This design was run with a modified .lib file in place of the original IHP SG13G2 PDK's. Gate delays, capacitances and power were changed (see the excerpt below), so these are not the results of the original IHP SG13G2. The PDK's .lef, .gds and wire RC files are unchanged.

## config.mk

```make
export PLATFORM = ihp-sg13g2
export DESIGN_NAME = wash_sequencer
export DESIGN_NICKNAME = d
export VERILOG_FILES = /design/src/rtl/wash_pkg.sv /design/src/rtl/wash_duration_lut.sv /design/src/rtl/wash_sequencer.sv
export SDC_FILE = /design/constraint.sdc
export NUM_CORES = 1
export LEC_CHECK = 0
export ABC_AREA = 1
export BUFFER_PORTS_ARGS = -buffer_cell sg13g2_buf_4
export CAP_MARGIN = 0
export CORE_MARGIN = 30
export CORE_UTILIZATION = 45
export CTS_BUF_LIST = sg13g2_buf_8
export DETAILED_ROUTE_END_ITERATION = 16
export GPL_TIMING_DRIVEN = 0
export LIB_FILES = /design/modified/sg13g2_stdcell_typ_1p20V_25C.lib
export PLACE_DENSITY = 0.62
export SETUP_SLACK_MARGIN = 0.5
export SKIP_LAST_GASP = 1
export SYNTH_ARGS = -nofsm -noshare
export SYNTH_HDL_FRONTEND = slang
export SYNTH_SLANG_ARGS = --single-unit
```

## constraint.sdc

```tcl
create_clock -name clk -period 1.8 [get_ports clk]
set_input_delay 0.09 -clock clk [delete_from_list [all_inputs] [get_ports clk]]
set_output_delay 0.09 -clock clk [all_outputs]
set_load 0.02 [all_outputs]
```

## src/rtl/wash_pkg.sv

```systemverilog
// Shared definitions for the washing-machine cycle controller.
// Holds the FSM state codes, step/program/motor codes and a small
// saturating-add helper used by the duration lookup.
package wash_pkg;

    // FSM state codes as shown on the display output.
    localparam logic [2:0] S_IDLE  = 3'd0;
    localparam logic [2:0] S_RUN   = 3'd1;
    localparam logic [2:0] S_GAP   = 3'd2;
    localparam logic [2:0] S_PAUSE = 3'd3;
    localparam logic [2:0] S_DONE  = 3'd4;
    localparam logic [2:0] S_FAULT = 3'd5;

    typedef enum logic [2:0] {
        ST_IDLE  = S_IDLE,
        ST_RUN   = S_RUN,
        ST_GAP   = S_GAP,
        ST_PAUSE = S_PAUSE,
        ST_DONE  = S_DONE,
        ST_FAULT = S_FAULT
    } state_e;

    // Step indices, also the timer response bit positions.
    localparam logic [1:0] STEP_FILL  = 2'd0;
    localparam logic [1:0] STEP_WASH  = 2'd1;
    localparam logic [1:0] STEP_RINSE = 2'd2;
    localparam logic [1:0] STEP_SPIN  = 2'd3;

    // Program selector codes.
    localparam logic [1:0] PROG_QUICK  = 2'b00;
    localparam logic [1:0] PROG_NORMAL = 2'b01;
    localparam logic [1:0] PROG_HEAVY  = 2'b10;
    localparam logic [1:0] PROG_RSPIN  = 2'b11;

    // Motor speed codes.
    localparam logic [1:0] MOT_OFF  = 2'b00;
    localparam logic [1:0] MOT_SLOW = 2'b01;
    localparam logic [1:0] MOT_FAST = 2'b10;

    // 16-bit add that clamps at all-ones instead of wrapping.
    function automatic logic [15:0] sat_add16(input logic [15:0] a, input logic [15:0] b);
        logic [16:0] sum;
        sum = {1'b0, a} + {1'b0, b};
        if (sum[16]) begin
            return 16'hFFFF;
        end else begin
            return sum[15:0];
        end
    endfunction

endpackage

```

## src/rtl/wash_duration_lut.sv

```systemverilog
// Combinational map from (program, step) to the step duration in timer ticks.
// Ports:
//   prog     - latched program code
//   step     - current step index
//   duration - tick count for that step (quick halves with a floor of 1,
//              heavy extends WASH/RINSE with saturation, others use base)
module wash_duration_lut
    import wash_pkg::*;
#(
    parameter logic [15:0] FILL_T      = 16'd10,
    parameter logic [15:0] WASH_T      = 16'd30,
    parameter logic [15:0] RINSE_T     = 16'd20,
    parameter logic [15:0] SPIN_T      = 16'd15,
    parameter logic [15:0] HEAVY_EXTRA = 16'd10
) (
    input  logic [1:0]  prog,
    input  logic [1:0]  step,
    output logic [15:0] duration
);

    logic [15:0] base_s;
    logic [15:0] half_s;

    // Pick the base time for the step, then adjust it for the program.
    always_comb begin
        base_s = FILL_T;
        case (step)
            STEP_FILL:  base_s = FILL_T;
            STEP_WASH:  base_s = WASH_T;
            STEP_RINSE: base_s = RINSE_T;
            STEP_SPIN:  base_s = SPIN_T;
            default:    base_s = FILL_T;
        endcase

        half_s   = base_s >> 1;
        duration = base_s;
        case (prog)
            PROG_QUICK: begin
                // A zero duration would never let the timer respond.
                if (half_s == 16'd0) begin
                    duration = 16'd1;
                end else begin
                    duration = half_s;
                end
            end
            PROG_HEAVY: begin
                if ((step == STEP_WASH) || (step == STEP_RINSE)) begin
                    duration = sat_add16(base_s, HEAVY_EXTRA);
                end else begin
                    duration = base_s;
                end
            end
            default: duration = base_s;
        endcase
    end

endmodule

```

## src/rtl/wash_sequencer.sv

```systemverilog
// Top-level washing-machine cycle controller. Steps the shared timer
// through FILL, WASH, RINSE and SPIN, drives valve and motor, and handles
// lid pause, abort and a per-step watchdog.
// Ports:
//   clk, rst        - clock, synchronous active-high reset
//   i_start         - pulse, begins a cycle from IDLE or DONE
//   i_pause         - level, lid open
//   i_abort         - pulse, cancel cycle / clear fault
//   i_prog          - program select
//   i_tmr_resp      - per-step timer response bits
//   o_tmr_start     - timer enable (low clears the timer)
//   o_tmr_step      - timer step index
//   o_tmr_duration  - tick count for the current step (combinational)
//   o_state         - FSM state code
//   o_busy/o_done/o_fault - status
//   o_valve/o_motor - actuators
module wash_sequencer
    import wash_pkg::*;
#(
    parameter logic [15:0]       FILL_T      = 16'd10,
    parameter logic [15:0]       WASH_T      = 16'd30,
    parameter logic [15:0]       RINSE_T     = 16'd20,
    parameter logic [15:0]       SPIN_T      = 16'd15,
    parameter logic [15:0]       HEAVY_EXTRA = 16'd10,
    parameter int                WDOG_W      = 28,
    parameter logic [WDOG_W-1:0] WDOG_MAX    = 28'd200_000_000
) (
    input  logic        clk,
    input  logic        rst,
    input  logic        i_start,
    input  logic        i_pause,
    input  logic        i_abort,
    input  logic [1:0]  i_prog,
    input  logic [3:0]  i_tmr_resp,
    output logic        o_tmr_start,
    output logic [1:0]  o_tmr_step,
    output logic [15:0] o_tmr_duration,
    output logic [2:0]  o_state,
    output logic        o_busy,
    output logic        o_done,
    output logic        o_fault,
    output logic        o_valve,
    output logic [1:0]  o_motor
);

    localparam logic [WDOG_W-1:0] WDOG_ZERO = {WDOG_W{1'b0}};
    localparam logic [WDOG_W-1:0] WDOG_ONE  = {{(WDOG_W-1){1'b0}}, 1'b1};
    // The increment made on this RUN cycle is the one that reaches WDOG_MAX.
    localparam logic [WDOG_W-1:0] WDOG_LAST = WDOG_MAX - WDOG_ONE;

    state_e             state_q, state_d;
    logic [1:0]         step_q, step_d;
    logic [1:0]         prog_q, prog_d;
    logic [WDOG_W-1:0]  wdog_q, wdog_d;
    logic [3:0]         resp_prev_q;
    logic               step_edge_s;

    logic               tmr_start_q, tmr_start_d;
    logic [1:0]         tmr_step_q, tmr_step_d;
    logic [2:0]         state_out_q, state_out_d;
    logic               busy_q, busy_d;
    logic               done_q, done_d;
    logic               fault_q, fault_d;
    logic               valve_q, valve_d;
    logic [1:0]         motor_q, motor_d;

    wash_duration_lut #(
        .FILL_T      (FILL_T),
        .WASH_T      (WASH_T),
        .RINSE_T     (RINSE_T),
        .SPIN_T      (SPIN_T),
        .HEAVY_EXTRA (HEAVY_EXTRA)
    ) u_lut (
        .prog     (prog_q),
        .step     (step_q),
        .duration (o_tmr_duration)
    );

    // Next-state, step, program and watchdog logic.
    always_comb begin
        state_d = state_q;
        step_d  = step_q;
        prog_d  = prog_q;
        wdog_d  = wdog_q;
        // Only the current step's bit may complete it; other bits are ignored.
        step_edge_s = i_tmr_resp[step_q] & ~resp_prev_q[step_q];

        case (state_q)
            ST_IDLE, ST_DONE: begin
                wdog_d = WDOG_ZERO;
                if (i_abort && (state_q == ST_DONE)) begin
                    state_d = ST_IDLE;
                    step_d  = STEP_FILL;
                end else if (i_start) begin
                    prog_d  = i_prog;
                    step_d  = (i_prog == PROG_RSPIN) ? STEP_RINSE : STEP_FILL;
                    state_d = ST_GAP;
                end else begin
                    state_d = state_q;
                end
            end
            ST_GAP: begin
                wdog_d = WDOG_ZERO;
                if (i_abort) begin
                    state_d = ST_IDLE;
                    step_d  = STEP_FILL;
                end else begin
                    state_d = ST_RUN;
                end
            end
            ST_RUN: begin
                wdog_d = wdog_q + WDOG_ONE;
                if (i_abort) begin
                    state_d = ST_IDLE;
                    step_d  = STEP_FILL;
                    wdog_d  = WDOG_ZERO;
                end else if (wdog_q == WDOG_LAST) begin
                    state_d = ST_FAULT;
                end else if (i_pause) begin
                    state_d = ST_PAUSE;
                end else if (step_edge_s) begin
                    if (step_q == STEP_SPIN) begin
                        state_d = ST_DONE;
                    end else begin
                        step_d  = step_q + 2'd1;
                        state_d = ST_GAP;
                    end
                end else begin
                    state_d = ST_RUN;
                end
            end
            ST_PAUSE: begin
                if (i_abort) begin
                    state_d = ST_IDLE;
                    step_d  = STEP_FILL;
                    wdog_d  = WDOG_ZERO;
                end else if (!i_pause) begin
                    // Resume through GAP so the timer restarts the step from zero.
                    state_d = ST_GAP;
                end else begin
                    state_d = ST_PAUSE;
                end
            end
            ST_FAULT: begin
                if (i_abort) begin
                    state_d = ST_IDLE;
                    step_d  = STEP_FILL;
                    wdog_d  = WDOG_ZERO;
                end else begin
                    state_d = ST_FAULT;
                end
            end
            default: begin
                state_d = ST_IDLE;
                step_d  = STEP_FILL;
                wdog_d  = WDOG_ZERO;
            end
        endcase
    end

    // Output values derived from the next state so the registered outputs
    // line up with the state register.
    always_comb begin
        state_out_d = state_d;
        tmr_step_d  = step_d;
        tmr_start_d = (state_d == ST_RUN);
        busy_d      = (state_d == ST_RUN) || (state_d == ST_GAP) || (state_d == ST_PAUSE);
        done_d      = (state_d == ST_DONE) && (state_q != ST_DONE);
        fault_d     = (state_d == ST_FAULT);
        valve_d     = 1'b0;
        motor_d     = MOT_OFF;
        if (state_d == ST_RUN) begin
            case (step_d)
                STEP_FILL:  begin valve_d = 1'b1; motor_d = MOT_OFF;  end
                STEP_WASH:  begin valve_d = 1'b0; motor_d = MOT_SLOW; end
                STEP_RINSE: begin valve_d = 1'b1; motor_d = MOT_SLOW; end
                STEP_SPIN:  begin valve_d = 1'b0; motor_d = MOT_FAST; end
                default:    begin valve_d = 1'b0; motor_d = MOT_OFF;  end
            endcase
        end else begin
            valve_d = 1'b0;
            motor_d = MOT_OFF;
        end
    end

    // State, bookkeeping and output registers with synchronous reset.
    always_ff @(posedge clk) begin
        if (rst) begin
            state_q     <= ST_IDLE;
            step_q      <= STEP_FILL;
            prog_q      <= PROG_NORMAL;
            wdog_q      <= WDOG_ZERO;
            resp_prev_q <= 4'b0000;
            tmr_start_q <= 1'b0;
            tmr_step_q  <= 2'd0;
            state_out_q <= 3'd0;
            busy_q      <= 1'b0;
            done_q      <= 1'b0;
            fault_q     <= 1'b0;
            valve_q     <= 1'b0;
            motor_q     <= MOT_OFF;
        end else begin
            state_q     <= state_d;
            step_q      <= step_d;
            prog_q      <= prog_d;
            wdog_q      <= wdog_d;
            resp_prev_q <= i_tmr_resp;
            tmr_start_q <= tmr_start_d;
            tmr_step_q  <= tmr_step_d;
            state_out_q <= state_out_d;
            busy_q      <= busy_d;
            done_q      <= done_d;
            fault_q     <= fault_d;
            valve_q     <= valve_d;
            motor_q     <= motor_d;
        end
    end

    assign o_tmr_start = tmr_start_q;
    assign o_tmr_step  = tmr_step_q;
    assign o_state     = state_out_q;
    assign o_busy      = busy_q;
    assign o_done      = done_q;
    assign o_fault     = fault_q;
    assign o_valve     = valve_q;
    assign o_motor     = motor_q;

endmodule

```

## ihp-sg13g2_excerpts/config.mk

```make
# From ihp-sg13g2/config.mk (excerpt)
# The design's config.mk overrides what is set with ?=.
export DONT_USE_CELLS += \
sg13g2_lgcp_1 \
sg13g2_sighold \
sg13g2_slgcp_1 \
sg13g2_dfrbp_2
export CORE_MARGIN ?= 17.5
export PLACE_DENSITY ?= 0.65
export MIN_ROUTING_LAYER    ?= Metal2
export MAX_ROUTING_LAYER    ?= Metal5
```

## ihp-sg13g2_excerpts/tech.lef

```lef
# From ihp-sg13g2/lef/sg13g2_tech.lef (excerpt)
LAYER Metal2
  TYPE ROUTING ;
  DIRECTION VERTICAL ;
  PITCH 0.48 ;
  WIDTH 0.20 ;
END Metal2
LAYER Metal3
  TYPE ROUTING ;
  DIRECTION HORIZONTAL ;
  PITCH 0.42 ;
  WIDTH 0.20 ;
END Metal3
LAYER Metal4
  TYPE ROUTING ;
  DIRECTION VERTICAL ;
  PITCH 0.48 ;
  WIDTH 0.20 ;
END Metal4
LAYER Metal5
  TYPE ROUTING ;
  DIRECTION HORIZONTAL ;
  PITCH 0.42 ;
  WIDTH 0.20 ;
END Metal5
# From ihp-sg13g2/lef/sg13g2_stdcell.lef (excerpt)
SITE CoreSite
  CLASS CORE ;
  SIZE 0.48 BY 3.78 ;
END CoreSite
```

## ihp-sg13g2_excerpts/setRC.tcl

```tcl
# From ihp-sg13g2/setRC.tcl (excerpt)
# Resistance in kohm and capacitance in pF, per um of wire. Final timing uses extracted values instead.
set_layer_rc -layer Metal2 -resistance 2.53519E-03 -capacitance 1.69121E-04
set_layer_rc -layer Metal3 -resistance 1.54329E-03 -capacitance 1.82832E-04
set_layer_rc -layer Metal4 -resistance 6.31424E-04 -capacitance 1.66454E-04
set_layer_rc -layer Metal5 -resistance 6.84051E-04 -capacitance 8.57431E-05
set_wire_rc -signal -resistance 2.07259E-03 -capacitance 1.73072E-04
set_wire_rc -clock -resistance 2.48603E-03 -capacitance 1.44812E-04
```

## ihp-sg13g2_excerpts/modified/cells.lib

```liberty
/* Modified .lib (not the original IHP SG13G2 values) */
/* Excerpt of the modified library that the flow read. Cells: for some kinds of gate, the type with
   the most total area after synthesis of run 1. It also covers part of the worst setup path after
   synthesis of run 1. Delay tables are given for some arcs of that path, cut to the rows and
   columns near its slews and loads. Further tables are examples, with their first few index points
   only. Other cells, attributes and tables are omitted. */
/* /design/modified/sg13g2_stdcell_typ_1p20V_25C.lib (modified) */
library (sg13g2_stdcell_typ_1p20V_25C) {
  delay_model : table_lookup;
  capacitive_load_unit (1,pf);
  leakage_power_unit : "1pW";
  time_unit : "1ns";
  voltage_unit : "1V";
  nom_voltage : 1.2;
  power_lut_template (POWER_7x7ds1) {
    variable_1 : input_transition_time;
    variable_2 : total_output_net_capacitance;
  }
  lu_table_template (TIMING_DELAY_7x7ds1) {
    variable_1 : input_net_transition;
    variable_2 : total_output_net_capacitance;
  }
  power_lut_template (passive_POWER_7x1ds1) {
    variable_1 : input_transition_time;
  }
  cell (sg13g2_a21oi_1) {
    area : 9.072;
    cell_leakage_power : 140.807;
    pin (Y) {
      direction : "output";
      function : "!((A1*A2)+B1)";
      timing () {
        related_pin : "A1";
        timing_sense : negative_unate;
        timing_type : combinational;
        cell_rise (TIMING_DELAY_7x7ds1) {
          index_1 ("0.0186, 0.0966");
          index_2 ("0.001, 0.0234, 0.039");
          values ( \
            "0.0445647, 0.169768, 0.255299", \
            "0.0690154, 0.200604, 0.286538" \
          );
        }
      }
    }
    pin (A1) {
      direction : "input";
      capacitance : 0.00397837;
    }
    pin (A2) {
      direction : "input";
      capacitance : 0.00402533;
    }
    pin (B1) {
      direction : "input";
      capacitance : 0.00379934;
    }
  }
  cell (sg13g2_and3_1) {
    area : 12.7008;
    cell_leakage_power : 159.862;
    pin (X) {
      direction : "output";
      function : "(A*B*C)";
      timing () {
        related_pin : "A";
        timing_sense : positive_unate;
        timing_type : combinational;
        cell_rise (TIMING_DELAY_7x7ds1) {
          index_1 ("0.0186, 0.0966, 0.174");
          index_2 ("0.001, 0.0234");
          values ( \
            "0.0979914, 0.180404", \
            "0.132653, 0.215622", \
            "0.157885, 0.242527" \
          );
        }
      }
    }
    pin (A) {
      direction : "input";
      capacitance : 0.00289072;
    }
    pin (B) {
      direction : "input";
      capacitance : 0.00286643;
    }
    pin (C) {
      direction : "input";
      capacitance : 0.00287563;
    }
  }
  cell (sg13g2_buf_1) {
    area : 7.2576;
    cell_leakage_power : 126.865;
    pin (X) {
      direction : "output";
      function : "A";
      timing () {
        related_pin : "A";
        timing_sense : positive_unate;
        timing_type : combinational;
        cell_rise (TIMING_DELAY_7x7ds1) {
          index_1 ("0.0186, 0.0966, 0.174");
          index_2 ("0.001, 0.0234");
          values ( \
            "0.0432398, 0.100324", \
            "0.0721876, 0.129828", \
            "0.0902956, 0.148578" \
          );
        }
      }
    }
    pin (A) {
      direction : "input";
      capacitance : 0.00224076;
    }
  }
  cell (sg13g2_dfrbpq_1) {
    area : 48.9888;
    cell_leakage_power : 581.988;
    pin (Q) {
      direction : "output";
      function : "IQ";
      timing () {
        related_pin : "CLK";
        timing_sense : non_unate;
        timing_type : rising_edge;
        cell_rise (TIMING_DELAY_7x7ds1) {
          index_1 ("0.0186, 0.0966");
          index_2 ("0.0234, 0.039, 0.0648, 0.108");
          values ( \
            "0.1994, 0.238385, 0.303068, 0.410656", \
            "0.233732, 0.272821, 0.337181, 0.44484" \
          );
        }
      }
    }
    pin (CLK) {
      direction : "input";
      capacitance : 0.00396064;
      internal_power () {
        rise_power (passive_POWER_7x1ds1) {
          index_1 ("0.0186, 0.0966, 0.174");
          values ( \
            "0.0109363, 0.0105539, 0.01058" \
          );
        }
      }
    }
    pin (D) {
      direction : "input";
      capacitance : 0.00203006;
    }
    pin (RESET_B) {
      direction : "input";
      capacitance : 0.00727392;
    }
    ff (IQ,IQN) {
      clear : "RESET_B'";
      clocked_on : "CLK";
      next_state : "D";
    }
  }
  cell (sg13g2_inv_1) {
    area : 5.4432;
    cell_leakage_power : 83.7943;
    pin (Y) {
      direction : "output";
      function : "!(A)";
      timing () {
        related_pin : "A";
        timing_sense : negative_unate;
        timing_type : combinational;
        cell_fall (TIMING_DELAY_7x7ds1) {
          index_1 ("0.0186, 0.0966, 0.174, 0.3294");
          index_2 ("0.001, 0.0234");
          values ( \
            "0.0141175, 0.0512252", \
            "0.0281758, 0.0836735", \
            "0.0357888, 0.107845", \
            "0.0454174, 0.144016" \
          );
        }
      }
      internal_power () {
        related_pin : "A";
        rise_power (POWER_7x7ds1) {
          index_1 ("0.0186, 0.0966, 0.174");
          index_2 ("0.001, 0.0234");
          values ( \
            "0.00182204, 0.00234304", \
            "0.0018215, 0.00205302", \
            "0.00204168, 0.00198618" \
          );
        }
      }
    }
    pin (A) {
      direction : "input";
      capacitance : 0.00309685;
    }
  }
  cell (sg13g2_nand2_1) {
    area : 7.2576;
    cell_leakage_power : 99.9321;
    pin (Y) {
      direction : "output";
      function : "!(A*B)";
      timing () {
        related_pin : "A";
        timing_sense : negative_unate;
        timing_type : combinational;
        cell_rise (TIMING_DELAY_7x7ds1) {
          index_1 ("0.0186, 0.0966");
          index_2 ("0.001, 0.0234");
          values ( \
            "0.0209006, 0.0799115", \
            "0.0402092, 0.119152" \
          );
        }
      }
    }
    pin (A) {
      direction : "input";
      capacitance : 0.0041846;
    }
    pin (B) {
      direction : "input";
      capacitance : 0.00431827;
    }
  }
  cell (sg13g2_nor2_1) {
    area : 7.2576;
    cell_leakage_power : 140.141;
    pin (Y) {
      direction : "output";
      function : "!(A+B)";
      internal_power () {
        related_pin : "B";
        rise_power (POWER_7x7ds1) {
          index_1 ("0.0186, 0.0966");
          index_2 ("0.001, 0.0234");
          values ( \
            "0.00163174, 0.00193694", \
            "0.00157081, 0.00175191" \
          );
        }
      }
    }
    pin (A) {
      direction : "input";
      capacitance : 0.00297987;
    }
    pin (B) {
      direction : "input";
      capacitance : 0.00286068;
    }
  }
  cell (sg13g2_nor2b_2) {
    area : 12.7008;
    pin (Y) {
      direction : "output";
      function : "!(A+!B_N)";
      timing () {
        related_pin : "A";
        timing_sense : negative_unate;
        timing_type : combinational;
        cell_fall (TIMING_DELAY_7x7ds1) {
          index_1 ("0.0186, 0.0966, 0.174");
          index_2 ("0.001, 0.0468");
          values ( \
            "0.0130339, 0.0495377", \
            "0.0255421, 0.0795678", \
            "0.0321238, 0.102151" \
          );
        }
      }
    }
    pin (A) {
      direction : "input";
      capacitance : 0.00555822;
    }
    pin (B_N) {
      direction : "input";
      capacitance : 0.00262686;
    }
  }
  cell (sg13g2_nor3_1) {
    area : 9.072;
    pin (Y) {
      direction : "output";
      function : "!(A+B+C)";
      timing () {
        related_pin : "A";
        timing_sense : negative_unate;
        timing_type : combinational;
        cell_rise (TIMING_DELAY_7x7ds1) {
          index_1 ("0.0186, 0.0966");
          index_2 ("0.001, 0.0234, 0.039");
          values ( \
            "0.0498983, 0.179141, 0.267892", \
            "0.066521, 0.19694, 0.285969" \
          );
        }
      }
    }
    pin (A) {
      direction : "input";
      capacitance : 0.00295076;
    }
    pin (B) {
      direction : "input";
      capacitance : 0.00296181;
    }
    pin (C) {
      direction : "input";
      capacitance : 0.00284078;
    }
  }
  cell (sg13g2_o21ai_1) {
    area : 9.072;
    cell_leakage_power : 198.825;
    pin (Y) {
      direction : "output";
      function : "!((A1+A2)*B1)";
      timing () {
        related_pin : "A1";
        timing_sense : negative_unate;
        timing_type : combinational;
        cell_rise (TIMING_DELAY_7x7ds1) {
          index_1 ("0.0186, 0.0966");
          index_2 ("0.001, 0.0234");
          values ( \
            "0.0461206, 0.154303", \
            "0.0657903, 0.176662" \
          );
        }
      }
    }
    pin (A1) {
      direction : "input";
      capacitance : 0.00360756;
    }
    pin (A2) {
      direction : "input";
      capacitance : 0.00357444;
    }
    pin (B1) {
      direction : "input";
      capacitance : 0.0034343;
    }
  }
  cell (sg13g2_or2_1) {
    area : 9.072;
    cell_leakage_power : 178.087;
    pin (X) {
      direction : "output";
      function : "(A+B)";
      timing () {
        related_pin : "A";
        timing_sense : positive_unate;
        timing_type : combinational;
        cell_rise (TIMING_DELAY_7x7ds1) {
          index_1 ("0.0186, 0.0966");
          index_2 ("0.001, 0.0234");
          values ( \
            "0.040584, 0.0880855", \
            "0.0673419, 0.11522" \
          );
        }
      }
    }
    pin (A) {
      direction : "input";
      capacitance : 0.00353031;
    }
    pin (B) {
      direction : "input";
      capacitance : 0.00328488;
    }
  }
  cell (sg13g2_tiehi) {
    area : 7.2576;
    cell_leakage_power : 84.1958;
    pin (L_HI) {
      direction : "output";
      function : "1";
    }
  }
}
```

The following results are with the modified .lib, not the original.
After elaboration in Yosys (flattened, before gate mapping). Index checks and enable logic that the tools add are counted.

Bitwise gates (word level): 4. Multipliers: 0. Reduce and logical (&&, ||, !) cells: 18. Muxes and demuxes: 36. Add/sub/neg operators: 3. Div/mod/pow operators: 0. Shift-type cells: 0. Equal/unequal tests: 21. $lt $le $gt $ge: 1.

Operators by type and width (number): 16-bit one-hot mux with 4 select lines (1); 28-bit two-way mux (2); 28-bit one-hot mux with 2 select lines (1); 16-bit two-way mux (2); 16-bit one-hot mux with 2 select lines (1); 28-bit by 1-bit adder with 28-bit output, second input constant (1); 28-bit == test, second input constant (1); 3-bit two-way mux (8); 2-bit two-way mux (10); 16-bit by 4-bit adder with 17-bit output, second input constant (1); 16-bit zero test (1); 15-bit two-way mux (1); 3-bit one-hot mux with 5 select lines (1); 2-bit == test, second input constant (6); 3-bit by 2-bit == test with 1-bit output, second input constant (4); 3-bit == test, second input constant (4); 2-bit one-hot mux with 3 select lines (2); 2-bit OR reduction (6); 3-bit by 1-bit == test with 1-bit output, second input constant (2); 2-bit zero test (3); 1-bit binary-select mux with 2-bit select (2); 2-bit by 1-bit == test with 1-bit output, second input constant (2); 1-bit two-way mux (4); 3-bit zero test (1); other kinds (11) (16).

Memories kept: 0. Flip-flop bits (word level): 46. Bits in writable memories: 0. Bits in read-only memories: 0. Latch bits: 0. Word-level logic and storage cells: 94. Input port bits: 11. Output and inout bits: 28.

Logic depth before layout (Yosys ltp). Gate-level depths: netlist of run 1.

Depth after elaboration: 12. Mapped depth: 15.

Modules after synthesis. A second synthesis of run 1 with hierarchy kept.

Cells, all modules: 362. Area, all modules: 4889.7 um2.

Modules (own cells, without submodules): wash_sequencer (area an instance 4581.2 um2, cells an instance 323, times used 1, sequential area each 2253.5 um2); wash_duration_lut (area an instance 308.4 um2, cells an instance 39, times used 1, sequential area each 0.0 um2).

Worst setup path before layout of run 1. OpenSTA, ideal clock, no wires.

Path type: flip-flop to flip-flop. Start: register o_tmr_step[0] (netlist name). End: register motor_q[0], in the netlist o_motor[0]. Arrival time: 839 ps. Slack: 856 ps. Data required time: 1695 ps. Clock period less this slack: 944 ps. Cell stages (with the launch flop): 16. Cells stage by stage: dfrbpq_1 > inv_1 > nor3_1 > nor2_1 > inv_1 > nor2_1 > nor3_1 > inv_1 > nor2_2 > nor2b_2 > nor2b_1 > nor2_1 > nor2_1 > inv_1 > nor2b_1 > nor3_2.

RTL lines: to (signal assigned) (RTL line wash_sequencer.sv:215) `motor_q <= motor_d;`; to (decl) (RTL line wash_sequencer.sv:65) `logic [1:0] motor_q, motor_d;`.

Cells and area after synthesis of run 1, for the excerpt's cell types.
Cells by type: dfrbpq_1 (number 46, total area 2253.5 um2); nor2_1 (number 92, total area 667.7 um2); nor3_1 (number 46, total area 417.3 um2); inv_1 (number 67, total area 364.7 um2); a21oi_1 (number 13, total area 117.9 um2); buf_1 (number 12, total area 87.1 um2); nand2_1 (number 12, total area 87.1 um2); nor2b_2 (number 6, total area 76.2 um2); o21ai_1 (number 3, total area 27.2 um2); and3_1 (number 1, total area 12.7 um2); or2_1 (number 1, total area 9.1 um2); tiehi (number 1, total area 7.3 um2); types not in the excerpt (16) (number 65, total area 749.2 um2); total (number 365, total area 4877.0 um2).

Slew, load and delay along the worst setup path after synthesis of run 1. OpenSTA, ideal clock, no wires.

Path type: flip-flop to flip-flop. Clock arrival at the launching flip-flop: 0.0000 ns.

Arc by arc: dfrbpq_1 (arc CLK to Q, transitions rise to rise, input transition 0.0000 ns, load 0.0489 pF, cell delay 0.2551 ns, arrival at the output 0.2551 ns); inv_1 (arc A to Y, transitions rise to fall, input transition 0.1849 ns, load 0.0174 pF, cell delay 0.0906 ns, arrival at the output 0.3458 ns); nor3_1 (arc A to Y, transitions fall to rise, input transition 0.0650 ns, load 0.0029 pF, cell delay 0.0710 ns, arrival at the output 0.4168 ns); nor2_1 (arc B to Y, transitions rise to fall, input transition 0.0521 ns, load 0.0030 pF, cell delay 0.0239 ns, arrival at the output 0.4406 ns); inv_1 (arc A to Y, transitions fall to rise, input transition 0.0180 ns, load 0.0029 pF, cell delay 0.0184 ns, arrival at the output 0.4591 ns); nor2_1 (arc B to Y, transitions rise to fall, input transition 0.0143 ns, load 0.0059 pF, cell delay 0.0207 ns, arrival at the output 0.4798 ns); nor3_1 (arc B to Y, transitions fall to rise, input transition 0.0184 ns, load 0.0032 pF, cell delay 0.0587 ns, arrival at the output 0.5385 ns); inv_1 (arc A to Y, transitions rise to fall, input transition 0.0537 ns, load 0.0107 pF, cell delay 0.0402 ns, arrival at the output 0.5787 ns); nor2_2 (arc B to Y, transitions fall to rise, input transition 0.0319 ns, load 0.0086 pF, cell delay 0.0381 ns, arrival at the output 0.6168 ns); nor2b_2 (arc A to Y, transitions rise to fall, input transition 0.0361 ns, load 0.0082 pF, cell delay 0.0222 ns, arrival at the output 0.6390 ns); nor2b_1 (arc A to Y, transitions fall to rise, input transition 0.0202 ns, load 0.0029 pF, cell delay 0.0307 ns, arrival at the output 0.6697 ns); nor2_1 (arc B to Y, transitions rise to fall, input transition 0.0285 ns, load 0.0028 pF, cell delay 0.0189 ns, arrival at the output 0.6886 ns); nor2_1 (arc B to Y, transitions fall to rise, input transition 0.0194 ns, load 0.0090 pF, cell delay 0.0540 ns, arrival at the output 0.7426 ns); inv_1 (arc A to Y, transitions rise to fall, input transition 0.0598 ns, load 0.0058 pF, cell delay 0.0316 ns, arrival at the output 0.7742 ns); nor2b_1 (arc A to Y, transitions fall to rise, input transition 0.0227 ns, load 0.0056 pF, cell delay 0.0417 ns, arrival at the output 0.8159 ns); nor3_2 (arc B to Y, transitions rise to fall, input transition 0.0426 ns, load 0.0020 pF, cell delay 0.0232 ns, arrival at the output 0.8390 ns).

Arrival time: 0.8390 ns. Data required time: 1.6950 ns. Slack: 0.8560 ns.

The following results are with the modified .lib, not the original.
==> run metrics, run 1 <==
status complete, no violations; WL per Instance 19.2 um; Final Hold Viols 0; Seq/Total Area, Yosys 0.462; CTS sink count between 40 and 50; antenna-violating nets left 0; H-tree depth 3; Clock Tree Buf Depth 2; Synth Area per Inst 13.4 um2; most common cell in the netlist nor2_1; CTS tree built; nets around 480; hold path cells 3; Metal4 routed WL 99 um; initial DRC count a little under 90; Via density between 4 and 5; critical path class register to register; Final Core Density 0.561; vias between 2000 and 2500; most common library cells after synthesis nor2_1 (92), inv_1 (67), dfrbpq_1 (46), nor3_1 (46), nor2b_1 (14); path category of the worst min-delay check primary input to register; Worst Hold End resp_prev_q[3]; setup repair bufs after CTS 0; Metal3 routed WL 4.09 mm; LEAKAGE about 440 nW; first-pass GRT wire length between 10 and 15 mm; Most common cell on crit path inv_2; pre-CTS WS 0.611 ns; die span in y 164 um; pins over their fanout limit 0; CP Capture Type register; Metal2 wire length 4.70 mm; Tap Cells 0; R2R cell count 10; clock-pin slew on the worst setup and hold paths 0.03 ns; Yosys top cell by area dfrbpq_1; master cell of the clock root buffer buf_8; compound-gate portion of the synthesized area 0.0394; Seq cells post-synth 46; Max Clk Rate 883 MHz; antenna violations before repair 0; Final Skew between 0.002 and 0.003 ns; fraction of layout cells with a size suffix above 1 0.179; DIE AREA ~27000 um2; Gate Count Post-Synth 365; row count 27; min cycle time layout 1.13 ns; latest clock arrival within the worst-skew pair 0.15 ns; FF-to-FF End wdog_q[27]; r2r setup slk 0.67 ns; setup TNS 0 ns; maximum vdd ir drop 4.19 mV; grt total ovfl 0; Boundary Pins 39; Slew Limit Fails 0; worst-path cell chain inv_4 > nor3_2 > inv_1 > nor2_1 > inv_2 > a21oi_2 > inv_2 > buf_4 > buf_1 > nor3_1; Slew @ Worst Pin 0.280 ns; port bufs 27; core area ~11000 um2; arrival time worst endpoint 1.16 ns; Max FO, Critical Path 8; Max-cap violations 0; vias in the first global route approximately 2400; drt total wl 8.89 mm; Initial Utilization 0.461; library cells used by synthesis 28; gr usage total 0.0475; Slew HR 0.888; slowest stage delay, CP 0.21 ns; CP required 1.83 ns; DRT Pass-1 Iters 4; setup violators final 0; Worst path slowest cell dfrbpq_1; DRC 0; Synth Flop Type dfrbpq_1; Mapped Area roughly 4900 um2; top-area cell type share of the netlist area 0.462; DP HPWL between 7 and 8 mm; CTS Buf Count 9; main combinational cell family by area after synthesis simple AND/OR/NAND/NOR gates; mux cell area share after synthesis 0; crit path launch type register; simple-gate share of the synthesized area 0.382; RSZ-0062 raised after global routing no; fin worst setup slack 0.667 ns; Placer Congestion 0.491; total power 2.11 mW; Post-CTS Hold Buffers 0; period utilization 0.629; Inserted Diodes 0; Die X 164 um; post-CTS sizing 0; Yosys warning count 1; reg-to-reg startpoint o_state[0]; post-synthesis xor/xnor area fraction 0; top cells by area, synth dfrbpq_1 (46%), nor2_1 (14%), nor3_1 (8.6%); largest net degree at the start of global routing 9; pwr/cell area 356 nW/um2; hold_sp i_tmr_resp[3]; Layout area overhead 21.7%
-- cell families (layout without fill, tap and decap cells) --
kind of cell / Yosys count / after routing
other: 2 / 56
AO/OA/AOI/OAI: 20 / 20
AND/OR/NAND/NOR: 209 / 209
flip-flops: 46 / 46
buffers and inverters: 88 / 133
-- power breakdown --
group	total (mW)	switching [mW]	internal, mW
Combinational	0.123	0.0811	0.0420
Sequential	1.39	0.00691	1.38
Clock	0.598	0.302	0.296
-- critical path: cells and delay by family, from the launching register on --
kind	cells	cell delay, ns
buf+inv	6	0.44
simple gates	3	0.29
flops	1	0.21
compound gates	1	0.08
-- how the worst max path moves through the flow --
stage	start	end	slack [ns]	cells past startpoint
3_5_place_dp	o_state[0]	wdog_q[21]	0.61	10
5_1_grt	o_state[0]	wdog_q[27]	0.54	10
4_1_cts	o_state[0]	wdog_q[21]	0.60	10
6_report	o_state[0]	wdog_q[27]	0.67	10
3_3_place_gp	o_state[0]	o_tmr_start	0.73	11
2_1_floorplan	o_tmr_step[0]	o_motor[0]	0.86	15
-- final cells by class --
type,count,area [um2]
multi-input combinational,229,2060
clock buffer,9,212
buffer,16,149
fill,629,4640
clock inverter,2,10.9
timing repair buffer,34,443
tie,56,406
inverter,72,406
sequential,46,2250
-- stage by stage --
| stage | cell area [um2] | hold slack, ns | instances |
|---|---|---|---|
| 2_1_floorplan | 5270 | 0.158 | 419 |
| 3_3_place_gp | 5660 | 0.217 | 446 |
| 3_5_place_dp | 5710 | 0.218 | 453 |
| 4_1_cts | 5930 | 0.0547 | 464 |
| 5_1_grt | 5940 | 0.0551 | 464 |
| 6_report | 5940 | 0.0623 | 464 |
-- routing by layer --
layer | up-vias | share of wire | track usage
Metal1 | 1295 | - | -
Metal2 | 912 | 0.53 | 0.112
Metal3 | 17 | 0.46 | 0.0814
Metal4 | 0 | 0.011 | 0
Metal5 | - | 0 | 0
-- sequential cells by signal, indices dropped and copies added, names as in the netlist --
signal / flops
o_busy: 1
o_motor: 2
o_valve: 1
resp_prev_q: 4
o_tmr_start: 1
o_state: 3
o_done: 1
o_fault: 1
prog_q: 2
wdog_q: 28
o_tmr_step: 2
-- cells in the final DEF (no fill, tap or decap) --
| cell | Yosys | layout |
|---|---|---|
| buf_1 | 12 | 19 |
| or2_1 | 1 | 1 |
| nor2b_2 | 6 | 6 |
| nand3_1 | 1 | 1 |
| nand2_1 | 12 | 12 |
| nor3_2 | 8 | 8 |
| inv_4 | 1 | 1 |
| buf_2 | 1 | 1 |
| dfrbpq_1 | 46 | 46 |
| nor4_1 | 6 | 6 |
| and2_2 | 1 | 1 |
| nand2_2 | 8 | 8 |
| a21oi_2 | 1 | 1 |
| nor2_1 | 92 | 92 |
| nor4_2 | 2 | 2 |
| nor2_2 | 11 | 11 |
| inv_1 | 67 | 68 |
| nor3_1 | 46 | 46 |
| tielo | 1 | 10 |
| a21oi_1 | 13 | 13 |
| tiehi | 1 | 46 |
| and3_1 | 1 | 1 |
| inv_2 | 4 | 5 |
| nor2b_1 | 14 | 14 |
| buf_8 | 1 | 10 |
| o21ai_1 | 3 | 3 |
| buf_4 | 2 | 29 |
| a22oi_1 | 3 | 3 |
Power figures use the tool's default switching activity.
==> inputs of run 2 (changes only) <==
Settings changed: ABC_AREA 1 to 0, PLACE_DENSITY 0.62 to 0.65.
Clock period 1.8 ns to 1.04 ns, I/O delays scaled along.
The following results are with the modified .lib, not the original.
==> run metrics, run 2 <==
status finished with violations (was complete, no violations); failing checks negative setup slack; DRT Pass-1 Iters 4 (unchanged); gr usage total 0.0558 (was 0.0475); Via density 5.46 (was 4.79); Max FO, Critical Path 4 (was 8); master cell of the clock root buffer buf_8 (unchanged); Boundary Pins 39 (unchanged); port bufs 27 (unchanged); r2r setup slk -0.23 ns (was 0.67 ns); Inserted Diodes 0 (unchanged); antenna violations before repair 0 (unchanged); most common library cells after synthesis dfrbpq_1 (46), nor2_1 (41), nand2_1 (22) (was nor2_1 (92), inv_1 (67), dfrbpq_1 (46), nor3_1 (46), nor2b_1 (14)); core area 10000 um2 (was 10600 um2); period utilization 1.22 (was 0.629); grt total ovfl 0 (unchanged); Worst Hold End resp_prev_q[2] (was resp_prev_q[3]); WL per Instance 24.1 um (was 19.2 um); Initial Utilization 0.470 (was 0.461); Die X 162 um (was 164 um); placed cell count 387 (was 453); CP Capture Type register (unchanged); fillers 426 (was 629); delay-heaviest family, CP simple AND/OR/NAND/NOR gates (was buffers and inverters); Worst path slowest cell and4_2 (was dfrbpq_1); Seq cells post-synth 46 (unchanged); Yosys warning count 1 (unchanged); crit path launch type register (unchanged); path category of the worst min-delay check primary input to register (unchanged); commonest cells after routing, fill and taps aside buf_1 (60), tiehi (46), buf_4 (31), buf_8 (30), dfrbpq_1 (29) (was nor2_1 (92), inv_1 (68), nor3_1 (46), dfrbpq_1 (46), tiehi (46)); Gate Count Post-Synth 295 (was 365); LEAKAGE 303 nW (was 438 nW); latest clock arrival within the worst-skew pair 0.15 ns (about the same); Yosys top cell by area dfrbpq_1 (unchanged); die span in y 162 um (was 164 um); CTS sink count 46 (unchanged); Metal4 routed WL 807 um (was 99 um); CTS tree built (unchanged); H-tree depth 3 (unchanged); FF-to-FF End o_tmr_start (was wdog_q[27]); Slew HR 0.915 (was 0.888); hold path cells 2 (was 3); most common cell after layout, fill and taps aside buf_1 (was nor2_1); clock-pin slew on the worst setup and hold paths 0.03 ns (about the same); RSZ-0062 raised after global routing yes (was no); top cells by area, synth dfrbpq_1 (48%), nor2_1 (6.3%), xor2_1 (4.9%) (was dfrbpq_1 (46%), nor2_1 (14%), nor3_1 (8.6%)); sum of buffers and inverters on the critical path 3 (was 6); Seq/Total Area, Yosys 0.480 (was 0.462); critical path class register to register (unchanged); Max Clk Rate 785 MHz (was 883 MHz); highest routing layer actually used Metal5 (was Metal4); arrival time worst endpoint 1.33 ns (was 1.16 ns); vias in the first global route 2517 (was 2434); Tap Cells 0 (unchanged); Final Core Density 0.748 (was 0.561); CTS Buf Count 9 (unchanged); reg-to-reg startpoint wdog_q[5] (was o_state[0]); Metal2 wire length 6.20 mm (was 4.70 mm); Placed Area 5740 um2 (was 5710 um2); DRC 0 (unchanged); Placer Congestion 0.515 (was 0.491); Slew @ Worst Pin 0.213 ns (was 0.280 ns); WHS 0.0203 ns (was 0.0623 ns); most common cell in the netlist dfrbpq_1 (was nor2_1); largest net degree at the start of global routing 9 (unchanged); fin worst setup slack -0.234 ns (was 0.667 ns); Final Hold Viols 0 (unchanged); Synth Area per Inst 15.9 um2 (was 13.4 um2); DP HPWL 7.06 mm (was 7.38 mm); DIE AREA 26300 um2 (was 26900 um2); Slew Limit Fails 0 (unchanged); first-pass GRT wire length 16.5 mm (was 14.3 mm); worst-path cell chain and4_2 > and4_2 > nand4_1 > a21oi_2 > nand4_1 > buf_2 > buf_1 > inv_1 (was inv_4 > nor3_2 > inv_1 > nor2_1 > inv_2 > a21oi_2 > inv_2 > buf_4 > buf_1 > nor3_1); Layout area overhead 59.2% (was 21.7%); pwr/cell area 519 nW/um2 (was 356 nW/um2); R2R cell count 8 (was 10); initial DRC count 165 (was 88); slowest stage delay, CP 0.23 ns (was 0.21 ns); Largest Register wdog_q (unchanged); post-route cell area 7480 um2 (was 5940 um2); total power 3.88 mW (was 2.11 mW); non-filler instance count after layout 485 (was 464); Max-cap violations 0 (unchanged); Final Skew 0.00669 ns (was 0.00288 ns); max FFs per register 28 (unchanged); Mapped Area 4700 um2 (was 4880 um2); pins over their fanout limit 0 (unchanged); Metal3 routed WL 4.67 mm (was 4.09 mm); nets 492 (was 475); hold_sp i_tmr_resp[2] (was i_tmr_resp[3]); Post-CTS Hold Buffers 0 (unchanged); antenna-violating nets left 0 (unchanged); Synth Flop Type dfrbpq_1 (unchanged); setup violators final 39 (was 0); drt total wl 11.7 mm (was 8.89 mm); vias 2647 (was 2224); min cycle time layout 1.27 ns (was 1.13 ns); maximum vdd ir drop 10.4 mV (was 4.19 mV); library cells used by synthesis 35 (was 28); CP required 1.10 ns (was 1.83 ns); row count 26 (was 27); Clock Tree Buf Depth 2 (unchanged); top-area cell type share of the netlist area 0.480 (was 0.462); fraction of layout cells with a size suffix above 1 0.338 (was 0.179)
==> run 2: changes by cell type in the layout (fill, tap and decap cells not counted), moves of 12 or more <==
| cell | previous run | this run |
|---|---|---|
| buf_2 | 1 | 20 |
| inv_1 | 68 | 10 |
| buf_8 | 10 | 30 |
| buf_16 | 0 | 12 |
| dfrbpq_2 | 0 | 17 |
| dfrbpq_1 | 46 | 29 |
| nor2_1 | 92 | 24 |
| xor2_1 | 0 | 16 |
| buf_1 | 19 | 60 |
| nor3_1 | 46 | 2 |
==> run 2: metal layers <==
layer / vias to the layer above / global-route usage
Metal3: 105 / 0.0855
Metal2: 1182 / 0.143
Metal4: 2 / 0.00120
Metal1: 1358 / -
Metal5: - / 0
==> run 2: metrics by stage <==
step,setup slack (ns),setup TNS [ns]
6_report,-0.234,-5.10
5_1_grt,-0.304,-7.37
4_1_cts,-0.215,-3.03
3_5_place_dp,-0.350,-7.79
3_3_place_gp,-0.349,-6.42
2_1_floorplan,-0.183,-1.32
==> run 2: how the worst max path moves through the flow <==
stage | from | cells after the start | slack [ns] | end
2_1_floorplan | wdog_q[21] | 6 | -0.18 | o_motor[0]
3_3_place_gp | wdog_q[22] | 6 | -0.35 | o_motor[0]
3_5_place_dp | wdog_q[22] | 6 | -0.35 | o_motor[0]
4_1_cts | wdog_q[8] | 8 | -0.22 | o_tmr_start
5_1_grt | wdog_q[5] | 8 | -0.30 | o_tmr_start
6_report | wdog_q[5] | 8 | -0.23 | o_tmr_start
==> run 2: cell families (layout without fill, tap and decap cells) <==
kind of cell              count (synthesis)  in the layout  synth area share
and+or+nand+nor                         152            152             0.296
DFF                                      46             46             0.480
AOI/OAI and AO/OA                        41             41            0.0888
buffers and inverters                    28            164            0.0459
xor gates and xnor gates                 23             23            0.0710
muxes                                     3              3            0.0158
other                                     2             56           0.00309
==> run 2: power by group <==
part	switching [mW]	internal [mW]
combinational	0.213	0.170
sequential	0.00808	2.40
clock	0.563	0.527
==> run 2: worst reg2reg max path, stage delays in order (launching register included) <==
cell and delay [ns]:
dfrbpq_2 0.17, and4_2 0.21, and4_2 0.23, nand4_1 0.13
a21oi_2 0.12, nand4_1 0.13, buf_2 0.11, buf_1 0.06
inv_1 0.02
==> run 2: repair_timing <==
item | CTS | global route
pin swaps | 27 | 27
endpoints found under the setup margin | 52 | 56
resized for setup | 72 | 47
setup buffers | 59 | 24
==> run 2: area by class of cell <==
type | instances | area [um2] | area share
plain buffers | 23 | 381 | 0.0509
repair buffers | 121 | 1730 | 0.231
flip-flops and latches | 46 | 2280 | 0.305
inverters | 5 | 29.0 | 0.00388
tie cells | 56 | 406 | 0.0543
multi-input cells | 219 | 2410 | 0.322
clock buffers | 9 | 212 | 0.0284
clock inverters | 6 | 32.7 | 0.00437
==> inputs of run 3 (changes only) <==
Settings changed: CORE_ASPECT_RATIO from default to 0.5.
The following results are with the modified .lib, not the original.
==> run metrics, run 3 (synthesis results as in run 2) <==
status finished with violations (unchanged); failing checks negative setup slack (unchanged); pins over their fanout limit 0 (unchanged); DP HPWL 7.13 mm (was 7.06 mm); Die X 205 um (was 162 um); maximum vdd ir drop 8.17 mV (was 10.4 mV); max FFs per register 28 (unchanged); LEAKAGE 335 nW (was 303 nW); Slew HR 0.915 (about the same); nets 493 (was 492); Max-cap violations 0 (unchanged); setup violators final 39 (unchanged); CTS Buf Count 9 (unchanged); Final Hold Viols 0 (unchanged); master cell of the clock root buffer buf_8 (unchanged); total power 3.86 mW (was 3.88 mW); period utilization 1.29 (was 1.22); Slew Limit Fails 0 (unchanged); core area 10300 um2 (was 10000 um2); antenna-violating nets left 0 (unchanged); WL per Instance 23.7 um (was 24.1 um); H-tree depth 3 (unchanged); Via density 5.38 (was 5.46); first-pass GRT wire length 16.7 mm (was 16.5 mm); Slew @ Worst Pin 0.214 ns (was 0.213 ns); fraction of layout cells with a size suffix above 1 0.374 (was 0.338); Layout area overhead 58.0% (was 59.2%); DRT Pass-1 Iters 4 (unchanged); CP Capture Type register (unchanged); vias in the first global route 2604 (was 2517); Final Skew 0.00520 ns (was 0.00669 ns); crit path launch type register (unchanged); pwr/cell area 520 nW/um2 (was 519 nW/um2); Clock Tree Buf Depth 2 (unchanged); min cycle time layout 1.35 ns (was 1.27 ns); CP required 1.09 ns (was 1.10 ns); Boundary Pins 39 (unchanged); Inserted Diodes 0 (unchanged); largest net degree at the start of global routing 9 (unchanged); Max FO, Critical Path 4 (unchanged); Max Clk Rate 743 MHz (was 785 MHz); antenna violations before repair 0 (unchanged); initial DRC count 133 (was 165); Largest Register wdog_q (unchanged); Placer Congestion 0.514 (was 0.515); path category of the worst min-delay check primary input to register (unchanged); clock-pin slew on the worst setup and hold paths 0.03 ns (about the same); CTS tree built (unchanged); Initial Utilization 0.454 (was 0.470); fin worst setup slack -0.306 ns (was -0.234 ns); DIE AREA 27000 um2 (was 26300 um2); CTS sink count 46 (unchanged); RSZ-0062 raised after global routing yes (unchanged); vias 2614 (was 2647); fillers 460 (was 426); commonest cells after routing, fill and taps aside buf_1 (56), tiehi (46), buf_8 (32), buf_4 (31), dfrbpq_1 (28) (was buf_1 (60), tiehi (46), buf_4 (31), buf_8 (30), dfrbpq_1 (29)); gr usage total 0.0526 (was 0.0558); arrival time worst endpoint 1.39 ns (was 1.33 ns); latest clock arrival within the worst-skew pair 0.15 ns (about the same); die span in y 132 um (was 162 um); port bufs 27 (unchanged); row count 19 (was 26); critical path class register to register (unchanged); Tap Cells 0 (unchanged); DRC 0 (unchanged); drt total wl 11.5 mm (was 11.7 mm); most common cell after layout, fill and taps aside buf_1 (unchanged); grt total ovfl 0 (unchanged); pre-CTS WS -0.401 ns (was -0.350 ns)
run 3: area by class of cell:
cell class,instances,area (um2),share of cell area
multi-input combinational,219,2450,0.330
sequential,46,2290,0.308
timing repair buffer,122,1650,0.222
tie,56,406,0.0547
buffer,23,361,0.0486
clock buffer,9,212,0.0286
clock inverter,6,32.7,0.00440
inverter,5,29.0,0.00391
run 3: worst max-delay path, stage by stage, from the launching register on:
cell	delay, ns
dfrbpq_2	0.16
and4_2	0.22
and4_2	0.22
buf_2	0.09
nand4_1	0.15
a21oi_2	0.11
nand4_1	0.10
buf_2	0.10
buf_1	0.06
inv_1	0.02
run 3: path summary, 6_finish.rpt:
check                 from             end  slack [ns]  cells past startpoint
max              wdog_q[8]     o_tmr_start       -0.31                      9
min reg2reg     wdog_q[17]      wdog_q[17]        0.25                      2
min          i_tmr_resp[3]  resp_prev_q[3]        0.02                      2
max reg2reg      wdog_q[8]     o_tmr_start       -0.31                      9
run 3: metal layers:
metal / share of wire / wire, um / up-vias / global-route usage
Metal5: 0.00035 / 4 / - / 0
Metal4: 0.041 / 472 / 2 / 0.000327
Metal3: 0.41 / 4670 / 92 / 0.0795
Metal2: 0.55 / 6380 / 1156 / 0.137
Metal1: - / - / 1364 / -
run 3: what timing repair did:
item / in CTS / in global routing
setup buffers: 66 / 18
setup endpoints to repair: 52 / 54
hold buffers: 0 / 0
hold endpoints to repair: 0 / 0
gates resized for setup: 90 / 43
pin swaps: 44 / 30
run 3: power breakdown:
part	switching, mW	internal, mW
Combinational	0.207	0.161
Sequential	0.00942	2.40
Clock	0.552	0.526
Total	0.769	3.09
run 3: stage by stage:
step	setup TNS [ns]	cell area (um2)	hold slack (ns)	utilization	cells
after global routing	-9.19	7430	0.00590	0.718	486
after floorplan	-1.32	5260	0.120	-	349
final	-6.89	7430	0.0213	0.718	486
after detailed placement	-8.70	5740	0.179	0.555	387
after global placement	-5.33	5660	0.178	0.547	376
after CTS	-3.61	7040	0.0118	0.681	468
